--- config.mk ---
export PLATFORM = ihp-sg13g2
export DESIGN_NAME = next_pc_unit
export DESIGN_NICKNAME = d
export VERILOG_FILES = /design/src/rtl/next_pc_unit_pkg.sv /design/src/rtl/next_pc_unit_branch_cmp.sv /design/src/rtl/next_pc_unit.sv
export SDC_FILE = /design/constraint.sdc
export NUM_CORES = 1
export LEC_CHECK = 0
export ABC_AREA = 1
export BUFFER_PORTS_ARGS = -buffer_cell sg13g2_buf_2
export CORE_MARGIN = 18
export CORE_UTILIZATION = 55
export DETAILED_ROUTE_END_ITERATION = 10
export HOLD_SLACK_MARGIN = 0.06
export PLACE_DENSITY = 0.85
export SLEW_MARGIN = 25
export SYNTH_ARGS = -nofsm -noshare
export SYNTH_HDL_FRONTEND = slang
export SYNTH_SLANG_ARGS = --single-unit
--- constraint.sdc ---
create_clock -name clk -period 7.7 [get_ports clk]
set_input_delay 2.31 -clock clk [delete_from_list [all_inputs] [get_ports clk]]
set_output_delay 2.31 -clock clk [all_outputs]
set_load 0.005 [all_outputs]
--- src/rtl/next_pc_unit_pkg.sv ---
// Shared operation codes, FSM state encoding and small helpers
// for the execute-stage next-PC unit.
package next_pc_unit_pkg;

  typedef enum logic [1:0] {
    NPC_BOOT = 2'd0,
    NPC_RUN  = 2'd1,
    NPC_HOLD = 2'd2,
    NPC_TRAP = 2'd3
  } npc_state_t;

  localparam logic [6:0] ALU_ADD   = 7'h00;
  localparam logic [6:0] ALU_SUB   = 7'h01;
  localparam logic [6:0] ALU_AND   = 7'h02;
  localparam logic [6:0] ALU_OR    = 7'h03;
  localparam logic [6:0] ALU_XOR   = 7'h04;
  localparam logic [6:0] ALU_SLL   = 7'h05;
  localparam logic [6:0] ALU_SRL   = 7'h06;
  localparam logic [6:0] ALU_SRA   = 7'h07;
  localparam logic [6:0] ALU_SLT   = 7'h08;
  localparam logic [6:0] ALU_SLTU  = 7'h09;
  localparam logic [6:0] ALU_LUI   = 7'h0A;
  localparam logic [6:0] ALU_AUIPC = 7'h0B;
  localparam logic [6:0] ALU_JAL   = 7'h20;
  localparam logic [6:0] ALU_JALR  = 7'h21;
  localparam logic [6:0] ALU_BEQ   = 7'h28;
  localparam logic [6:0] ALU_BNE   = 7'h29;
  localparam logic [6:0] ALU_BLT   = 7'h2C;
  localparam logic [6:0] ALU_BGE   = 7'h2D;
  localparam logic [6:0] ALU_BLTU  = 7'h2E;
  localparam logic [6:0] ALU_BGEU  = 7'h2F;

  // A redirect target must be word aligned; anything else traps.
  function automatic logic is_misaligned(input logic [31:0] addr);
    return (addr[1:0] != 2'b00);
  endfunction

endpackage

--- src/rtl/next_pc_unit_branch_cmp.sv ---
// Purely combinational branch/jump resolution: decides whether the
// execute-stage control instruction redirects the PC.
module branch_cmp
  import next_pc_unit_pkg::*;
(
  input  logic [6:0]  alu_code,
  input  logic [31:0] rs1,
  input  logic [31:0] rs2,
  output logic        taken
);

  logic eq;
  logic lt_signed;
  logic lt_unsigned;

  // Shared comparator results feeding the per-opcode decode.
  always_comb begin
    eq          = (rs1 == rs2);
    lt_signed   = ($signed(rs1) < $signed(rs2));
    lt_unsigned = (rs1 < rs2);
  end

  // Unknown codes fall through to not-taken so they advance sequentially.
  always_comb begin
    taken = 1'b0;
    case (alu_code)
      ALU_JAL:  taken = 1'b1;
      ALU_JALR: taken = 1'b1;
      ALU_BEQ:  taken = eq;
      ALU_BNE:  taken = !eq;
      ALU_BLT:  taken = lt_signed;
      ALU_BGE:  taken = !lt_signed;
      ALU_BLTU: taken = lt_unsigned;
      ALU_BGEU: taken = !lt_unsigned;
      default:  taken = 1'b0;
    endcase
  end

endmodule

--- src/rtl/next_pc_unit.sv ---
// Execute-stage next-PC unit: target adder, redirect/trap FSM and the
// architectural PC register driving fetch.
module next_pc_unit
  import next_pc_unit_pkg::*;
#(
  parameter logic [31:0] RESET_VECTOR = 32'h0000_0000,
  parameter logic [31:0] TRAP_VECTOR  = 32'h0000_0010
) (
  input  logic        clk,
  input  logic        rst,
  input  logic        ex_valid,
  input  logic        stall,
  input  logic [6:0]  alu_code,
  input  logic [31:0] npc_op1,
  input  logic [31:0] npc_op2,
  input  logic [31:0] rs1,
  input  logic [31:0] rs2,
  input  logic        trap_clear,
  output logic [31:0] pc,
  output logic        pc_valid,
  output logic        flush,
  output logic        trap,
  output logic [31:0] trap_epc
);

  npc_state_t  state;
  logic        taken;
  logic [31:0] target;
  logic [31:0] seq;

  branch_cmp u_branch_cmp (
    .alu_code (alu_code),
    .rs1      (rs1),
    .rs2      (rs2),
    .taken    (taken)
  );

  // Target and sequential addresses wrap modulo 2^32; JALR clears bit 0.
  always_comb begin
    target = npc_op1 + npc_op2;
    if (alu_code == ALU_JALR) begin
      target[0] = 1'b0;
    end else begin
      target[0] = target[0];
    end
    seq = pc + 32'd4;
  end

  // Control FSM with registered fetch-side outputs; flush is a single-cycle pulse.
  always_ff @(posedge clk) begin
    if (rst) begin
      state    <= NPC_BOOT;
      pc       <= RESET_VECTOR;
      pc_valid <= 1'b0;
      flush    <= 1'b0;
      trap     <= 1'b0;
      trap_epc <= 32'h0000_0000;
    end else begin
      flush <= 1'b0;
      case (state)
        NPC_BOOT: begin
          state    <= NPC_RUN;
          pc_valid <= 1'b1;
        end
        NPC_RUN: begin
          if (stall) begin
            state <= NPC_HOLD;
          end else if (ex_valid && taken) begin
            flush <= 1'b1;
            if (is_misaligned(target)) begin
              state    <= NPC_TRAP;
              pc       <= TRAP_VECTOR;
              trap_epc <= pc;
              trap     <= 1'b1;
            end else begin
              pc <= target;
            end
          end else if (ex_valid) begin
            pc <= seq;
          end else begin
            pc <= pc;
          end
        end
        NPC_HOLD: begin
          if (!stall) begin
            state <= NPC_RUN;
          end else begin
            state <= NPC_HOLD;
          end
        end
        NPC_TRAP: begin
          // Clearing during a stall parks in HOLD rather than resuming directly.
          if (trap_clear) begin
            trap  <= 1'b0;
            state <= stall ? NPC_HOLD : NPC_RUN;
          end else begin
            state <= NPC_TRAP;
          end
        end
        default: begin
          state    <= NPC_BOOT;
          pc       <= RESET_VECTOR;
          pc_valid <= 1'b0;
          trap     <= 1'b0;
        end
      endcase
    end
  end

endmodule

--- ihp-sg13g2_excerpts/config.mk ---
# From ihp-sg13g2/config.mk (excerpt)
# The design's config.mk overrides what is set with ?=.
export DONT_USE_CELLS += \
sg13g2_lgcp_1 \
sg13g2_sighold \
sg13g2_slgcp_1 \
sg13g2_dfrbp_2
export IO_PLACER_V ?= Metal2
export IO_PLACER_H ?= Metal3
export CORE_MARGIN ?= 17.5
export PLACE_DENSITY ?= 0.65
export MIN_ROUTING_LAYER    ?= Metal2
export MAX_ROUTING_LAYER    ?= Metal5
--- ihp-sg13g2_excerpts/tech.lef ---
# From ihp-sg13g2/lef/sg13g2_tech.lef (excerpt)
LAYER Metal2
  TYPE ROUTING ;
  DIRECTION VERTICAL ;
  PITCH 0.48 ;
  WIDTH 0.20 ;
END Metal2
LAYER Metal3
  TYPE ROUTING ;
  DIRECTION HORIZONTAL ;
  PITCH 0.42 ;
  WIDTH 0.20 ;
END Metal3
LAYER Metal4
  TYPE ROUTING ;
  DIRECTION VERTICAL ;
  PITCH 0.48 ;
  WIDTH 0.20 ;
END Metal4
LAYER Metal5
  TYPE ROUTING ;
  DIRECTION HORIZONTAL ;
  PITCH 0.42 ;
  WIDTH 0.20 ;
END Metal5
# From ihp-sg13g2/lef/sg13g2_stdcell.lef (excerpt)
SITE CoreSite
  CLASS CORE ;
  SIZE 0.48 BY 3.78 ;
END CoreSite
--- ihp-sg13g2_excerpts/setRC.tcl ---
# From ihp-sg13g2/setRC.tcl (excerpt)
# Resistance in kohm and capacitance in pF, per um of wire. Final timing uses extracted values instead.
set_layer_rc -layer Metal2 -resistance 2.53519E-03 -capacitance 1.69121E-04
set_layer_rc -layer Metal3 -resistance 1.54329E-03 -capacitance 1.82832E-04
set_layer_rc -layer Metal4 -resistance 6.31424E-04 -capacitance 1.66454E-04
set_layer_rc -layer Metal5 -resistance 6.84051E-04 -capacitance 8.57431E-05
set_wire_rc -signal -resistance 2.07259E-03 -capacitance 1.73072E-04
set_wire_rc -clock -resistance 2.48603E-03 -capacitance 1.44812E-04
--- ihp-sg13g2_excerpts/cells.lib ---
/* Parts of the Liberty data used for synthesis and timing (excerpt, values as in the source). It
   holds, for a selection of cell families, the type with the most instances after synthesis of the
   first run. Some cells of the worst setup path after synthesis of the first run are included. Some
   of that path's arcs have their delay table, with only the index points near the path's slews and
   loads. Further tables are examples, with their first few index points only. Other cells,
   attributes and tables are omitted. */
/* ihp-sg13g2/lib/sg13g2_stdcell_typ_1p20V_25C.lib */
library (sg13g2_stdcell_typ_1p20V_25C) {
  delay_model : table_lookup;
  capacitive_load_unit (1,pf);
  leakage_power_unit : "1pW";
  time_unit : "1ns";
  voltage_unit : "1V";
  nom_temperature : 25;
  nom_voltage : 1.2;
  operating_conditions (sg13g2_stdcell_typ_1p20V_25C) {
    process : 1;
    temperature : 25;
    voltage : 1.2;
  }
  power_lut_template (POWER_7x7ds1) {
    variable_1 : input_transition_time;
    variable_2 : total_output_net_capacitance;
  }
  lu_table_template (TIMING_DELAY_7x7ds1) {
    variable_1 : input_net_transition;
    variable_2 : total_output_net_capacitance;
  }
  power_lut_template (passive_POWER_7x1ds1) {
    variable_1 : input_transition_time;
  }
  cell (sg13g2_a21oi_1) {
    area : 9.072;
    cell_leakage_power : 114.477;
    pin (Y) {
      direction : "output";
      function : "!((A1*A2)+B1)";
      internal_power () {
        related_pin : "B1";
        rise_power (POWER_7x7ds1) {
          index_1 ("0.0186, 0.0966");
          index_2 ("0.001, 0.0234");
          values ( \
            "0.00220478, 0.00264468", \
            "0.00214634, 0.00240001" \
          );
        }
      }
    }
    pin (A1) {
      direction : "input";
      capacitance : 0.00301392;
    }
    pin (A2) {
      direction : "input";
      capacitance : 0.00304949;
    }
    pin (B1) {
      direction : "input";
      capacitance : 0.00287829;
    }
  }
  cell (sg13g2_a21oi_2) {
    area : 14.5152;
    pin (Y) {
      direction : "output";
      function : "!((A1*A2)+B1)";
      timing () {
        related_pin : "A1";
        timing_sense : negative_unate;
        timing_type : combinational;
        cell_rise (TIMING_DELAY_7x7ds1) {
          index_1 ("0.0186, 0.0966");
          index_2 ("0.001, 0.0468");
          values ( \
            "0.0426892, 0.17852", \
            "0.0672979, 0.210893" \
          );
        }
      }
    }
    pin (A1) {
      direction : "input";
      capacitance : 0.00581304;
    }
    pin (A2) {
      direction : "input";
      capacitance : 0.00608028;
    }
    pin (B1) {
      direction : "input";
      capacitance : 0.00564011;
    }
  }
  cell (sg13g2_dfrbpq_1) {
    area : 48.9888;
    cell_leakage_power : 510.516;
    pin (Q) {
      direction : "output";
      function : "IQ";
    }
    pin (CLK) {
      direction : "input";
      capacitance : 0.00276968;
      internal_power () {
        rise_power (passive_POWER_7x1ds1) {
          index_1 ("0.0186, 0.0966, 0.174");
          values ( \
            "0.0110468, 0.0106605, 0.0106869" \
          );
        }
      }
    }
    pin (D) {
      direction : "input";
      capacitance : 0.00141962;
    }
    pin (RESET_B) {
      direction : "input";
      capacitance : 0.00508666;
    }
    ff (IQ,IQN) {
      clear : "RESET_B'";
      clocked_on : "CLK";
      next_state : "D";
    }
  }
  cell (sg13g2_inv_1) {
    area : 5.4432;
    cell_leakage_power : 63.0032;
    pin (Y) {
      direction : "output";
      function : "!(A)";
    }
    pin (A) {
      direction : "input";
      capacitance : 0.00286745;
    }
  }
  cell (sg13g2_nand2_1) {
    area : 7.2576;
    cell_leakage_power : 81.2456;
    pin (Y) {
      direction : "output";
      function : "!(A*B)";
      timing () {
        related_pin : "A";
        timing_sense : negative_unate;
        timing_type : combinational;
        cell_fall (TIMING_DELAY_7x7ds1) {
          index_1 ("0.0186, 0.0966, 0.174");
          index_2 ("0.001, 0.0234");
          values ( \
            "0.0301493, 0.124142", \
            "0.0529312, 0.165599", \
            "0.0657727, 0.201198" \
          );
        }
      }
    }
    pin (A) {
      direction : "input";
      capacitance : 0.00288593;
    }
    pin (B) {
      direction : "input";
      capacitance : 0.00297812;
    }
  }
  cell (sg13g2_nand2_2) {
    area : 10.8864;
    pin (Y) {
      direction : "output";
      function : "!(A*B)";
      timing () {
        related_pin : "B";
        timing_sense : negative_unate;
        timing_type : combinational;
        cell_fall (TIMING_DELAY_7x7ds1) {
          index_1 ("0.0186, 0.0966");
          index_2 ("0.001, 0.0468");
          values ( \
            "0.0335398, 0.133185", \
            "0.0573555, 0.170153" \
          );
        }
      }
    }
    pin (A) {
      direction : "input";
      capacitance : 0.00559162;
    }
    pin (B) {
      direction : "input";
      capacitance : 0.00571313;
    }
  }
  cell (sg13g2_nand3_1) {
    area : 9.072;
    pin (Y) {
      direction : "output";
      function : "!(A*B*C)";
      timing () {
        related_pin : "A";
        timing_sense : negative_unate;
        timing_type : combinational;
        cell_rise (TIMING_DELAY_7x7ds1) {
          index_1 ("0.0186, 0.0966, 0.174");
          index_2 ("0.001, 0.0234");
          values ( \
            "0.0256186, 0.0893872", \
            "0.0492942, 0.132368", \
            "0.0610425, 0.166523" \
          );
        }
        cell_fall (TIMING_DELAY_7x7ds1) {
          index_1 ("0.0186, 0.0966, 0.174");
          index_2 ("0.001, 0.0234, 0.039");
          values ( \
            "0.0439296, 0.180243, 0.273306", \
            "0.0694206, 0.217081, 0.310674", \
            "0.0856332, 0.252329, 0.347774" \
          );
        }
      }
    }
    pin (A) {
      direction : "input";
      capacitance : 0.00287977;
    }
    pin (B) {
      direction : "input";
      capacitance : 0.00300949;
    }
    pin (C) {
      direction : "input";
      capacitance : 0.00297917;
    }
  }
  cell (sg13g2_nor2_1) {
    area : 7.2576;
    cell_leakage_power : 82.9235;
    pin (Y) {
      direction : "output";
      function : "!(A+B)";
    }
    pin (A) {
      direction : "input";
      capacitance : 0.00304068;
    }
    pin (B) {
      direction : "input";
      capacitance : 0.00291906;
    }
  }
  cell (sg13g2_o21ai_1) {
    area : 9.072;
    pin (Y) {
      direction : "output";
      function : "!((A1+A2)*B1)";
      timing () {
        related_pin : "A1";
        timing_sense : negative_unate;
        timing_type : combinational;
        cell_rise (TIMING_DELAY_7x7ds1) {
          index_1 ("0.0186, 0.0966");
          index_2 ("0.001, 0.0234");
          values ( \
            "0.0668415, 0.223627", \
            "0.0953483, 0.256032" \
          );
        }
      }
    }
    pin (A1) {
      direction : "input";
      capacitance : 0.00337155;
    }
    pin (A2) {
      direction : "input";
      capacitance : 0.0033406;
    }
    pin (B1) {
      direction : "input";
      capacitance : 0.00320963;
    }
  }
}
# Word level (Yosys, flattened, before mapping)
# Index checks and enable logic that the tools add are counted.
# Widths: inputs -> output; s select.
# word_totals
input_bits,140
mem_count,0
ramBits,0
rom_bits,0
latchBits,0
word_cells,61
ff_bits,69
# classes
n_shift,0
bitwise_logic,2
n_div,0
n_reduce_logical,14
eq_ne,18
multipliers,0
n_addsub,2
muxes,17
order_cmp,2
# ops
op,n
$mux 32,3
$lt 32x32->1,2
$eq 7x6->1 const B,8
$add 32x3->32 const B,1
$add 32x32->32,1
$eq 32x32->1,1
$mux 2,5
$ne 2x2->1 const B,4
$pmux 2 s4,1
$pmux 1 s7,1
$mux 1,6
$ne 3x3->1 const B,2
$reduce_bool 2->1,3
$reduce_and 5->1,1
$eq 2x2->1 const B,2
$reduce_and 4->1,1
$logic_not 1->1,3
$reduce_and 3->1,1
$reduce_or 3->1,1
$eq 2x1->1 const B,1
$logic_not 2->1,1
$not 1->1,2
$pmux 1 s2,1
$reduce_and 2->1,1
other kinds (2),2

# Depth between registers and ports, before layout
# Gate-level depths: netlist of the first run.
# depth
word_depth,7
depth_mapped,39
depth_no_buf,39

# Cells and area by module
# Synthesis of the first run repeated with hierarchy kept, for this count alone.
# unflattened
hier_cells,879
hier_area_um2,10078.6
# modules_own_cells
mod,area_per_inst_um2,n_inst,seq_area_each_um2,cells_per_inst
next_pc_unit,8184.7,1,3184.3,646
branch_cmp,1893.9,1,0.0,233

# Worst setup path before layout of the first run
# Ideal clock, no wire load.
# synth_path
kind,input -> register
from,input port npc_op2[0]
to,register pc[30]
t_arrival_ps,4751
slack_ps,2826
required_time_ps,7578
cell_stages,38
setup_ps,122
n_path_buf,0
path_cell_list,nand2_2 -> o21ai_1 -> nand2_2 -> nand3_1 -> nand3_1 -> nand2_2 -> nand3_1 -> nand2_2 -> nand2_2 -> nand2_2 -> nand2_2 -> nand2_2 -> nand3_1 -> nand2_2 -> nand2_2 -> nand2_2 -> nand3_1 -> nand2_2 -> [2 not listed] -> nand3_1 -> nand2_2 -> nand3_1 -> nand2_2 -> nand2_2 -> nand2_1 -> nand2b_2 -> nand2b_2 -> nand3_1 -> nand2b_2 -> nand3_1 -> nand2b_2 -> nand3_1 -> nand2b_2 -> nand3b_1 -> nand2_1 -> nand2_1 -> a21oi_2
# synth_via
elab_chain_len,5
# synth_lines
element,line,text
"start, declared",next_pc_unit.sv:15,"input logic [31:0] npc_op2,"
$add 32x32->32 *,next_pc_unit.sv:40,target = npc_op1 + npc_op2;
$mux 1,next_pc_unit.sv:41,if (alu_code == ALU_JALR) begin
$reduce_bool 2->1,next_pc_unit_pkg.sv:35,return (addr[1:0] != 2'b00);
$mux 32 *,next_pc_unit.sv:70,if (is_misaligned(target)) begin
$mux 32 *,next_pc_unit.sv:68,end else if (ex_valid && taken) begin
"end signal, assigned",next_pc_unit.sv:76,pc <= target;
"end signal, assigned",next_pc_unit.sv:79,pc <= seq;
"end signal, assigned",next_pc_unit.sv:81,pc <= pc;
"end, declared",next_pc_unit.sv:19,"output logic [31:0] pc,"
# Every way passes the cells marked *; elsewhere a longest branch is shown, timed or not.
# A chain may end at the register's enable or synchronous reset.

# Worst setup path after layout of the first run
# layout_path
from,input port rs2[29]
to,register trap_epc[19]
# layout_via
elab_chain_len,5
word_cells_on_any_way,9
classes_between,order compare: 2; eq/ne: 1; mux: 1; reduce/logical: 5
# layout_lines
element,line,text
"start, declared",next_pc_unit.sv:17,"input logic [31:0] rs2,"
"$lt 32x32->1, or another cell as far along",next_pc_unit_branch_cmp.sv:19,lt_signed = ($signed(rs1) < $signed(rs2));
"$logic_not 1->1, on equally long branches","next_pc_unit_branch_cmp.sv:32, next_pc_unit_branch_cmp.sv:30, next_pc_unit_branch_cmp.sv:34",
$pmux 1 s7 *,next_pc_unit_branch_cmp.sv:26,case (alu_code)
$logic_and 1x1->1 *,next_pc_unit.sv:68,
$reduce_and 4->1 (no line) *,--,
"end signal, assigned",next_pc_unit.sv:73,trap_epc <= pc;
"end, declared",next_pc_unit.sv:23,output logic [31:0] trap_epc
# Marks and branches as above.

# Cells and area after synthesis of the first run, for the excerpt's cell types
# synth_cells_by_type
cell_type,n,area_um2
inv_1,135,734.8
nand2_1,125,907.2
a21oi_1,101,916.3
nor2_1,72,522.5
dfrbpq_1,65,3184.3
o21ai_1,65,589.7
nand3_1,34,308.4
nand2_2,27,293.9
a21oi_2,2,29.0
types not in the excerpt (23),206,2398.3
all cells,832,9884.5

# Worst setup path after synthesis of the first run, arc by arc
# Ideal clock, no wire load.
# synth_launch
kind,input -> register
port_arrival_ns,2.3100
# synth_arcs
cell_type,pins,edge_in_out,input_slew_ns,load_cap_pF,arc_delay_ns,t_out_ns
nand2_2,B -> Y,rise -> fall,0.0000,0.0084,0.0434,2.3534
o21ai_1,A1 -> Y,fall -> rise,0.0345,0.0080,0.1220,2.4754
nand2_2,A -> Y,rise -> fall,0.1155,0.0086,0.0726,2.5480
nand3_1,A -> Y,fall -> rise,0.0542,0.0058,0.0521,2.6002
nand3_1,A -> Y,rise -> fall,0.0476,0.0083,0.0995,2.6996
nand2_2,A -> Y,fall -> rise,0.0959,0.0056,0.0479,2.7476
nand3_1,A -> Y,rise -> fall,0.0371,0.0084,0.0959,2.8434
nand2_2,A -> Y,fall -> rise,0.0953,0.0109,0.0581,2.9016
nand2_2,A -> Y,rise -> fall,0.0465,0.0055,0.0459,2.9474
nand2_2,A -> Y,fall -> rise,0.0405,0.0108,0.0413,2.9887
nand2_2,A -> Y,rise -> fall,0.0391,0.0083,0.0503,3.0390
nand2_2,A -> Y,fall -> rise,0.0407,0.0058,0.0334,3.0724
[14 not listed],--,--,--,--,--,--
nand2b_2,B -> Y,rise -> fall,0.0469,0.0084,0.0527,4.0693
nand2b_2,B -> Y,fall -> rise,0.0426,0.0059,0.0338,4.1031
nand3_1,A -> Y,rise -> fall,0.0306,0.0084,0.0934,4.1965
nand2b_2,B -> Y,fall -> rise,0.0947,0.0059,0.0478,4.2444
nand3_1,A -> Y,rise -> fall,0.0372,0.0084,0.0959,4.3402
nand2b_2,B -> Y,fall -> rise,0.0948,0.0059,0.0479,4.3881
nand3_1,A -> Y,rise -> fall,0.0372,0.0084,0.0959,4.4840
nand2b_2,B -> Y,fall -> rise,0.0948,0.0060,0.0481,4.5321
nand3b_1,B -> Y,rise -> fall,0.0374,0.0028,0.0736,4.6057
nand2_1,A -> Y,fall -> rise,0.0532,0.0029,0.0384,4.6441
nand2_1,A -> Y,rise -> fall,0.0294,0.0059,0.0543,4.6984
a21oi_2,A1 -> Y,fall -> rise,0.0471,0.0014,0.0529,4.7513
# synth_capture
t_arrival_ns,4.7513
required_time_ns,7.5778
slack_ns,2.8264

==> impl_metrics.yaml, run 1 <==
status:
  outcome: "complete, but fails checks"
  violations: "max-fanout violations"
sta:
  hold_viol_final: 0
  slew_violations: 0
  timing.final.crit_period_ns: 5.13
  worstMarginPinSlew_ns: 0.301
  fmax_mhz: 195
  period_share_pct: 66.6
  rsz0062_at_grt: "no"
  final.setup.tns_ns: 0
  worst_slack_ns: 2.57
  setup_viol: 0
  slew_headroom_pct: 88.0
  drv_fanout: 1
  skew_ns: 0.00486
clock_tree:
  cts_setup_buffers: 0
  cts.reportedPaths.clkPinSlew_ns: 0.03
  clk_path_buf_depth: 2
  clock_latency_ns: 0.33
  ctsHoldBuffers: 0
  cts.repair.resized: 0
  cts-root-buf: "buf_4"
  htreeDepth: 4
  cts_tree: "built"
  cts_made_buffers: 17
  clock_sinks: 65
cells_and_area:
  fill_cells: 951
  antenna_cells: 0
  final_util_pct: 71.6
  nets: 1267
  final_cell_mix: "202 x buf_2, 150 x inv_1, 125 x nand2_1"
  final_common_cell: "buf_2"
  syn2layout_area_growth_pct: 27.9
  final_area_sq_mm: 0.0126
  drive_gt1_share_pct: 23.7
synth:
  ys_seq_elements: 65
  synth_area_per_cell_sq_um: 11.9
  netlist_area_sq_mm: 0.00988
  yosysWarningCount: 1
  seq_area_frac_synth_pct: 32.2
  ys_types: 32
  synth_top_cell_area_share_pct: 32.2
  synthFlopType: "dfrbpq_1"
  synth_top_cell_by_area: "dfrbpq_1"
  synthCells: 832
  yosys-top-cells-area: "dfrbpq_1 32%, a21oi_1 9.3%, nand2_1 9.2%"
placement:
  gp_congestion: 0.607
  dp_worst_setup_slack_ns: 2.23
  numPortBuffers: 202
  place_area_sq_mm: 0.0122
  dpl.hpwl_um: 19800
floorplan:
  die_y_um: 170
  nWellTaps: 0
  die_area_sq_mm: 0.0289
  fp.dieW_um: 170
  start_util_pct: 56.0
  io_pins: 207
  placementRows: 35
  core_sq_mm: 0.0177
power:
  total_leakage_power_nw: 370
  power.density_mw_per_mm2: 70.0
  vdd_drop_max_mv: 2.28
  p_total_uw: 885
setup_path:
  cp-end-kind: "flop"
  required_ns: 7.91
  startpoint_type: "input port"
  ff2ff_setup_slack_ns: 4.40
  criticalPathCategory: "input port to flop"
  arrival_ns: 5.34
  r2r-start: "pc[3]$_SDFFE_PP0P_"
  cp_max_fo: 8
  r2r_end: "pc[31]$_SDFFE_PP0P_"
  r2r_cells: 30
route:
  drc_errors: 0
  via_per_inst: 5.36
  wire_per_inst_um: 20.4
  vias: 6112
  drt_iter0_markers: 255
  drt-pass1-iter-count: 4
  antenna_left: 0
  finalWirelength_um: 23300
min_path:
  holdPathStages: 2
  hold_start: "pc_valid$_SDFFE_PP0P_"
  hp-class: "flop to flop"
  worstHoldEndpoint: "pc_valid$_SDFFE_PP0P_"
grt:
  track_usage_pct: 11.0
  grt_pass1_wl_um: 37000
  overflow: 0
  antenna_found_initial: 0
  grt_pass1_vias: 6164
  grt_max_degree: 17
run:
  cap_violations: 0
-- logic make-up (layout without fill, tap and decap cells) --
kind of cell / Yosys count / after routing / synth area share, %
other: 2 / 69 / 0.147
XOR/XNOR: 35 / 35 / 5.14
flip-flops: 65 / 65 / 32.2
AO/OA/AOI/OAI: 208 / 208 / 21.0
AND/OR/NAND/NOR: 354 / 354 / 30.8
buffers and inverters: 168 / 409 / 10.7
-- through the flow --
stage               std cells  hold WS, ns
finish                   1140        0.301
global route             1140        0.316
CTS                      1140        0.303
detailed placement       1108        0.294
global placement         1108        0.276
floorplan                 899        0.269
-- registers in the layout (all words and copies together) (netlist names) --
name      flops
state         2
flush         1
trap          1
pc_valid      1
trap_epc     30
pc           30
-- worst max-delay path by stage --
stage                                end  cells past startpoint  slack [ns]        from
6_report       trap_epc[19]$_SDFFE_PP0P_                     22        2.57     rs2[29]
5_1_grt        trap_epc[13]$_SDFFE_PP0P_                     22        2.16     rs2[29]
4_1_cts        trap_epc[19]$_SDFFE_PP0P_                     22        2.59     rs2[29]
3_5_place_dp   trap_epc[19]$_SDFFE_PP0P_                     22        2.23     rs2[29]
3_3_place_gp   trap_epc[21]$_SDFFE_PP0P_                     23        2.40     rs2[29]
2_1_floorplan        pc[30]$_SDFFE_PP0P_                     38        2.83  npc_op2[0]
-- cells in the mapped netlist, types with 18 or more instances --
master / n
nor2_1: 72
a21oi_1: 101
a221oi_1: 27
buf_1: 25
nor3_1: 18
xnor2_1: 23
nand3_1: 34
dfrbpq_1: 65
o21ai_1: 65
inv_1: 135
nand2_2: 27
nand2_1: 125
-- routing by layer --
metal	vias to the layer above	routed length, um	global-route usage [%]
Metal5	-	32	0
Metal4	5	916	0
Metal3	140	9870	17.0
Metal2	2663	12400	28.2
Metal1	3304	-	-
-- worst max-delay path, stage by stage --
cell and delay [ns]:
buf_2 0.06, inv_1 0.04, nor2_1 0.04, nor3_1 0.15, nand4_1 0.16, nor3_1 0.15, nor2b_1 0.16, nand4_1 0.14
nor4_1 0.27, a21oi_1 0.13, nor4_1 0.18, a221oi_1 0.08, nand3_1 0.05, nand2_1 0.13, inv_1 0.17, nand2_1 0.10
nor2_1 0.26, buf_1 0.24, buf_1 0.17, buf_1 0.19, o21ai_1 0.10, a21oi_1 0.08
-- power breakdown --
group | internal, mW | switching (mW)
combinational | 0.0638 | 0.0772
sequential | 0.469 | 0.00513
clock | 0.162 | 0.107
-- cell type report --
class,count,area (sq um),share of cell area (%)
flip-flops and latches,65,3180,25.2
inverters,138,757,5.98
clock inverters,15,81.6,0.646
tie cells,69,501,3.96
repair buffers,239,2100,16.6
multi-input cells,597,5630,44.5
clock buffers,17,392,3.10
(Power assumes the default switching activity.)
==> run 2, diff against run 1 <==
--- a/config.mk
+++ b/config.mk
@@ -8,10 +8,10 @@
 export ABC_AREA = 1
 export BUFFER_PORTS_ARGS = -buffer_cell sg13g2_buf_2
 export CORE_MARGIN = 18
-export CORE_UTILIZATION = 55
+export CORE_UTILIZATION = 53
 export DETAILED_ROUTE_END_ITERATION = 10
 export HOLD_SLACK_MARGIN = 0.06
-export PLACE_DENSITY = 0.85
+export PLACE_DENSITY = 0.83
 export SLEW_MARGIN = 25
 export SYNTH_ARGS = -nofsm -noshare
 export SYNTH_HDL_FRONTEND = slang
==> constraint.sdc (replaced) <==
create_clock -name clk -period 5.1 [get_ports clk]
set_input_delay 1.53 -clock clk [delete_from_list [all_inputs] [get_ports clk]]
set_output_delay 1.53 -clock clk [all_outputs]
set_load 0.005 [all_outputs]
==> impl_metrics.yaml, run 2 (synthesis gave the netlist of run 1 again) <==
clock_tree:
  cts_made_buffers: 17
  clock_latency_ns: 0.33
  ctsHoldBuffers: 0
  cts-root-buf: "buf_4"
  cts.reportedPaths.clkPinSlew_ns: 0.03
  cts_setup_buffers: 0
  clock_sinks: 65
  cts_tree: "built"
  clk_path_buf_depth: 2
  cts.repair.resized: 0
  htreeDepth: 4
cells_and_area:
  final_common_cell: "buf_2"
  syn2layout_area_growth_pct: 27.9
  antenna_cells: 0
  final_area_sq_mm: 0.0126
  nets: 1266
  top_regs: "pc: 30 flops, trap_epc: 30 flops, state: 2 flops"
  drive_gt1_share_pct: 23.8
  final_cell_mix: "203 x buf_2, 150 x inv_1, 125 x nand2_1"
grt:
  grt_max_degree: 17
  track_usage_pct: 10.4
  overflow: 0
  antenna_found_initial: 0
  grt_pass1_wl_um: 36100
  grt_pass1_vias: 6025
floorplan:
  placementRows: 35
  core_sq_mm: 0.0180
  start_util_pct: 54.8
  io_pins: 207
  die_y_um: 173
  fp.dieW_um: 173
  nWellTaps: 0
  die_area_sq_mm: 0.0298
route:
  finalWirelength_um: 23300
  antenna_left: 0
  vias: 6050
  drt-pass1-iter-count: 5
  via_per_inst: 5.31
  wire_per_inst_um: 20.5
  drc_errors: 0
  drt_iter0_markers: 279
setup_path:
  crit_top_cell: "nand2_2"
  startpoint_type: "input port"
  r2r_cells: 30
  criticalPathCategory: "input port to flop"
  ff2ff_setup_slack_ns: 1.85
  cp_max_fo: 3
  arrival_ns: 4.45
  required_ns: 5.30
  cp-end-kind: "flop"
  worst_path_max_delay_cell: "nand3_1"
  slowest_delay_ns: 0.16
  r2r-start: "pc[3]$_SDFFE_PP0P_"
  r2r_end: "pc[31]$_SDFFE_PP0P_"
sta:
  rsz0062_at_grt: "no"
  timing.final.crit_period_ns: 4.25
  slew_headroom_pct: 88.2
  worstMarginPinSlew_ns: 0.297
  fmax_mhz: 235
  drv_fanout: 1
  hold_viol_final: 0
  period_share_pct: 83.3
  final.setup.tns_ns: 0
  setup_viol: 0
  skew_ns: 0.00674
  slew_violations: 0
power:
  power.density_mw_per_mm2: 105
  total_leakage_power_nw: 399
  p_total_mw: 1.33
  vdd_drop_max_mv: 3.32
min_path:
  holdPathStages: 2
  hp-class: "flop to flop"
  hold_start: "pc_valid$_SDFFE_PP0P_"
  worstHoldEndpoint: "pc_valid$_SDFFE_PP0P_"
placement:
  gp_congestion: 0.578
  dpl.hpwl_um: 19900
  place_area_sq_mm: 0.0122
  numPortBuffers: 202
status:
  violations: "max-fanout violations"
  outcome: "complete, but fails checks"
run:
  cap_violations: 0
run 2: power by group:
part | total (mW) | switching, mW | internal, mW
sequential | 0.716 | 0.00761 | 0.708
combinational | 0.212 | 0.116 | 0.0961
clock | 0.403 | 0.159 | 0.245
run 2: worst max-delay path, delay by kind of cell:
kind,cells,cell delay (ns)
compound gates,2,0.21
simple gates,36,2.64
buf+inv,1,0.06
run 2: layout make-up:
type                    count  area [sq um]
tie cells                  69           501
flip-flops and latches     65          3180
repair buffers            238          2100
clock buffers              17           392
fillers                   956          5390
clock inverters            15          81.6
multi-input cells         597          5630
inverters                 138           757
run 2: through the flow:
step,util (%),hold WS (ns),setup slack (ns),std cells
final,70.1,0.282,0.852,1139
after detailed placement,67.5,0.276,0.512,1107
after CTS,70.1,0.285,0.840,1139
after floorplan,-,0.269,1.01,899
after global routing,70.1,0.300,0.459,1139
after global placement,67.5,0.275,0.643,1107
run 2: routing by layer:
layer | track usage, % | vias up | wire length [um]
Metal5 | 0 | - | 0
Metal4 | 0.352 | 0 | 958
Metal3 | 16.3 | 136 | 9870
Metal2 | 26.1 | 2610 | 12500
Metal1 | - | 3304 | -
run 2: worst max-delay path by stage:
stage | startpoint | to | slack [ns]
2_1_floorplan | npc_op2[0] | pc[30]$_SDFFE_PP0P_ | 1.01
3_3_place_gp | npc_op2[0] | pc[31]$_SDFFE_PP0P_ | 0.64
3_5_place_dp | npc_op2[0] | pc[30]$_SDFFE_PP0P_ | 0.51
4_1_cts | npc_op2[0] | pc[30]$_SDFFE_PP0P_ | 0.84
5_1_grt | npc_op2[0] | pc[30]$_SDFFE_PP0P_ | 0.46
6_report | npc_op2[0] | pc[30]$_SDFFE_PP0P_ | 0.85
==> run 3, diff against run 2 <==
--- a/config.mk
+++ b/config.mk
@@ -5,10 +5,10 @@
 export SDC_FILE = /design/constraint.sdc
 export NUM_CORES = 1
 export LEC_CHECK = 0
-export ABC_AREA = 1
+export ABC_AREA = 0
 export BUFFER_PORTS_ARGS = -buffer_cell sg13g2_buf_2
 export CORE_MARGIN = 18
-export CORE_UTILIZATION = 53
+export CORE_UTILIZATION = 55
 export DETAILED_ROUTE_END_ITERATION = 10
 export HOLD_SLACK_MARGIN = 0.06
 export PLACE_DENSITY = 0.83
==> constraint.sdc (replaced) <==
create_clock -name clk -period 4.4 [get_ports clk]
set_input_delay 1.32 -clock clk [delete_from_list [all_inputs] [get_ports clk]]
set_output_delay 1.32 -clock clk [all_outputs]
set_load 0.005 [all_outputs]
==> impl_metrics.yaml, run 3 <==
setup_path:
  required_ns: 4.57
  r2r_cells: 11
  arrival_ns: 3.88
  criticalPathCategory: "input port to flop"
  startpoint_type: "input port"
  cp-end-kind: "flop"
  cp_max_fo: 8
route:
  vias: 6777
  drt-pass1-iter-count: 5
  wl_metal2_um: 13600
  drc_errors: 0
  wl_metal3_um: 12800
  via_per_inst: 5.62
  antenna_left: 0
  dr_wl_metal4_um: 551
  drt_iter0_markers: 353
  wire_per_inst_um: 22.4
  finalWirelength_um: 27000
synth:
  ys_seq_elements: 65
  synth_area_per_cell_sq_um: 12.1
  seq_area_frac_synth_pct: 28.4
  yosysWarningCount: 1
  synth.most_common_cell: "nand2_1"
  synthFlopType: "dfrbpq_1"
  synthCells: 924
  ys_top_cells_by_count: "127 x nand2_1, 96 x a21oi_1, 76 x nor2_1"
  netlist_area_sq_mm: 0.0112
  synth_top_cell_area_share_pct: 28.4
  ys_types: 34
  synth_top_cell_by_area: "dfrbpq_1"
  yosys-top-cells-area: "dfrbpq_1 28%, nand2_1 8.2%, a21oi_1 7.8%"
power:
  total_leakage_power_nw: 431
  vdd_drop_max_mv: 1.19
  power.density_mw_per_mm2: 131
grt:
  grt_pass1_vias: 6915
  grt_pass1_wl_um: 42000
  grt_max_degree: 17
  track_usage_pct: 11.2
  antenna_found_initial: 0
  overflow: 0
sta:
  worstMarginPinSlew_ns: 0.423
  setup_viol: 0
  drv_fanout: 1
  fmax_mhz: 269
  hold_viol_final: 0
  worst_slack_ns: 0.684
  skew_ns: 0.00545
  final.setup.tns_ns: 0
  timing.final.crit_period_ns: 3.72
  slew_headroom_pct: 83.1
  rsz0062_at_grt: "no"
  period_share_pct: 84.5
  slew_violations: 0
cells_and_area:
  nets: 1332
  final_common_cell: "buf_2"
  drive_gt1_share_pct: 18.7
  top_regs: "pc: 30 flops, trap_epc: 30 flops, state: 2 flops"
  fill_cells: 1025
  antenna_cells: 0
  final_cell_mix: "203 x buf_2, 127 x nand2_1, 96 x a21oi_1"
  syn2layout_area_growth_pct: 26.4
clock_tree:
  cts_made_buffers: 17
  htreeDepth: 4
  cts.reportedPaths.clkPinSlew_ns: 0.03
  clock_latency_ns: 0.29
  clock_sinks: 65
  cts_setup_buffers: 0
  clk_path_buf_depth: 2
  cts_tree: "built"
  ctsHoldBuffers: 0
  cts-root-buf: "buf_8"
  cts.repair.resized: 0
placement:
  gp_congestion: 0.574
  dp_worst_setup_slack_ns: 0.437
  numPortBuffers: 202
  dpl.hpwl_um: 22600
floorplan:
  io_pins: 207
  die_y_um: 179
  fp.dieW_um: 179
  placementRows: 37
  core_sq_mm: 0.0199
  nWellTaps: 0
  die_area_sq_mm: 0.0319
  start_util_pct: 56.4
status:
  violations: "max-fanout violations"
  outcome: "complete, but fails checks"
min_path:
  hp-class: "flop to flop"
  holdPathStages: 2
run:
  cap_violations: 0
run 3: power breakdown:
part	internal [mW]	switching, mW
sequential	0.804	0.00229
clock	0.553	0.218
combinational	0.122	0.159
run 3: layer usage:
| metal | up-vias | part of all wire [%] | GRT usage (%) |
|---|---|---|---|
| Metal1 | 3693 | - | - |
| Metal2 | 2955 | 50 | 26.5 |
| Metal3 | 129 | 48 | 19.2 |
| Metal4 | 0 | 2.0 | 0.0142 |
| Metal5 | - | 0 | 0 |
run 3: logic make-up after synthesis:
logic type      Yosys count  synth area share [%]
compound gates          227                  20.4
xor+xnor                 77                  9.98
buf+inv                 121                  7.22
flops                    65                  28.4
mux                       3                 0.486
other cells               2                 0.130
simple gates            429                  33.3
run 3: worst paths after layout:
path	endpoint	slack [ns]	from
worst max-delay path	pc[24]$_SDFFE_PP0P_	0.68	rs1[27]
worst min-delay path	trap_epc[6]$_SDFFE_PP0P_	0.30	trap_epc[6]$_SDFFE_PP0P_
worst max register to register	pc[30]$_SDFFE_PP0P_	1.79	pc[2]$_SDFFE_PP0P_
worst min register to register	trap_epc[6]$_SDFFE_PP0P_	0.30	trap_epc[6]$_SDFFE_PP0P_
run 3: layout make-up:
| type | instances | area [sq um] | area share, % |
|---|---|---|---|
| multi-input cells | 736 | 7190 | 50.8 |
| flip-flops and latches | 65 | 3180 | 22.5 |
| repair buffers | 238 | 2100 | 14.8 |
| clock buffers | 17 | 749 | 5.29 |
| tie cells | 69 | 501 | 3.54 |
| inverters | 65 | 354 | 2.50 |
| clock inverters | 15 | 81.6 | 0.577 |
run 3: worst max-delay path, cell delays in order:
cell,delay [ns]
buf_2,0.08
xor2_1,0.10
nor4_1,0.29
nand3_1,0.26
nor3_1,0.20
nand3_1,0.14
and4_1,0.11
o21ai_1,0.13
a21oi_1,0.14
nor3_2,0.22
buf_1,0.21
buf_1,0.18
buf_1,0.19
a21o_1,0.15
a221oi_1,0.08
nor2_1,0.07
run 3: through the flow:
step	utilization [%]	total power, mW	cells	instance area [sq um]	hold WS [ns]
6_report	71.3	1.86	1205	14200	0.296
4_1_cts	71.3	1.87	1205	14200	0.298
2_1_floorplan	-	0.990	991	11700	0.284
3_5_place_dp	67.1	1.09	1173	13300	0.291
3_3_place_gp	67.1	1.09	1173	13300	0.285
5_1_grt	71.3	1.93	1205	14200	0.316
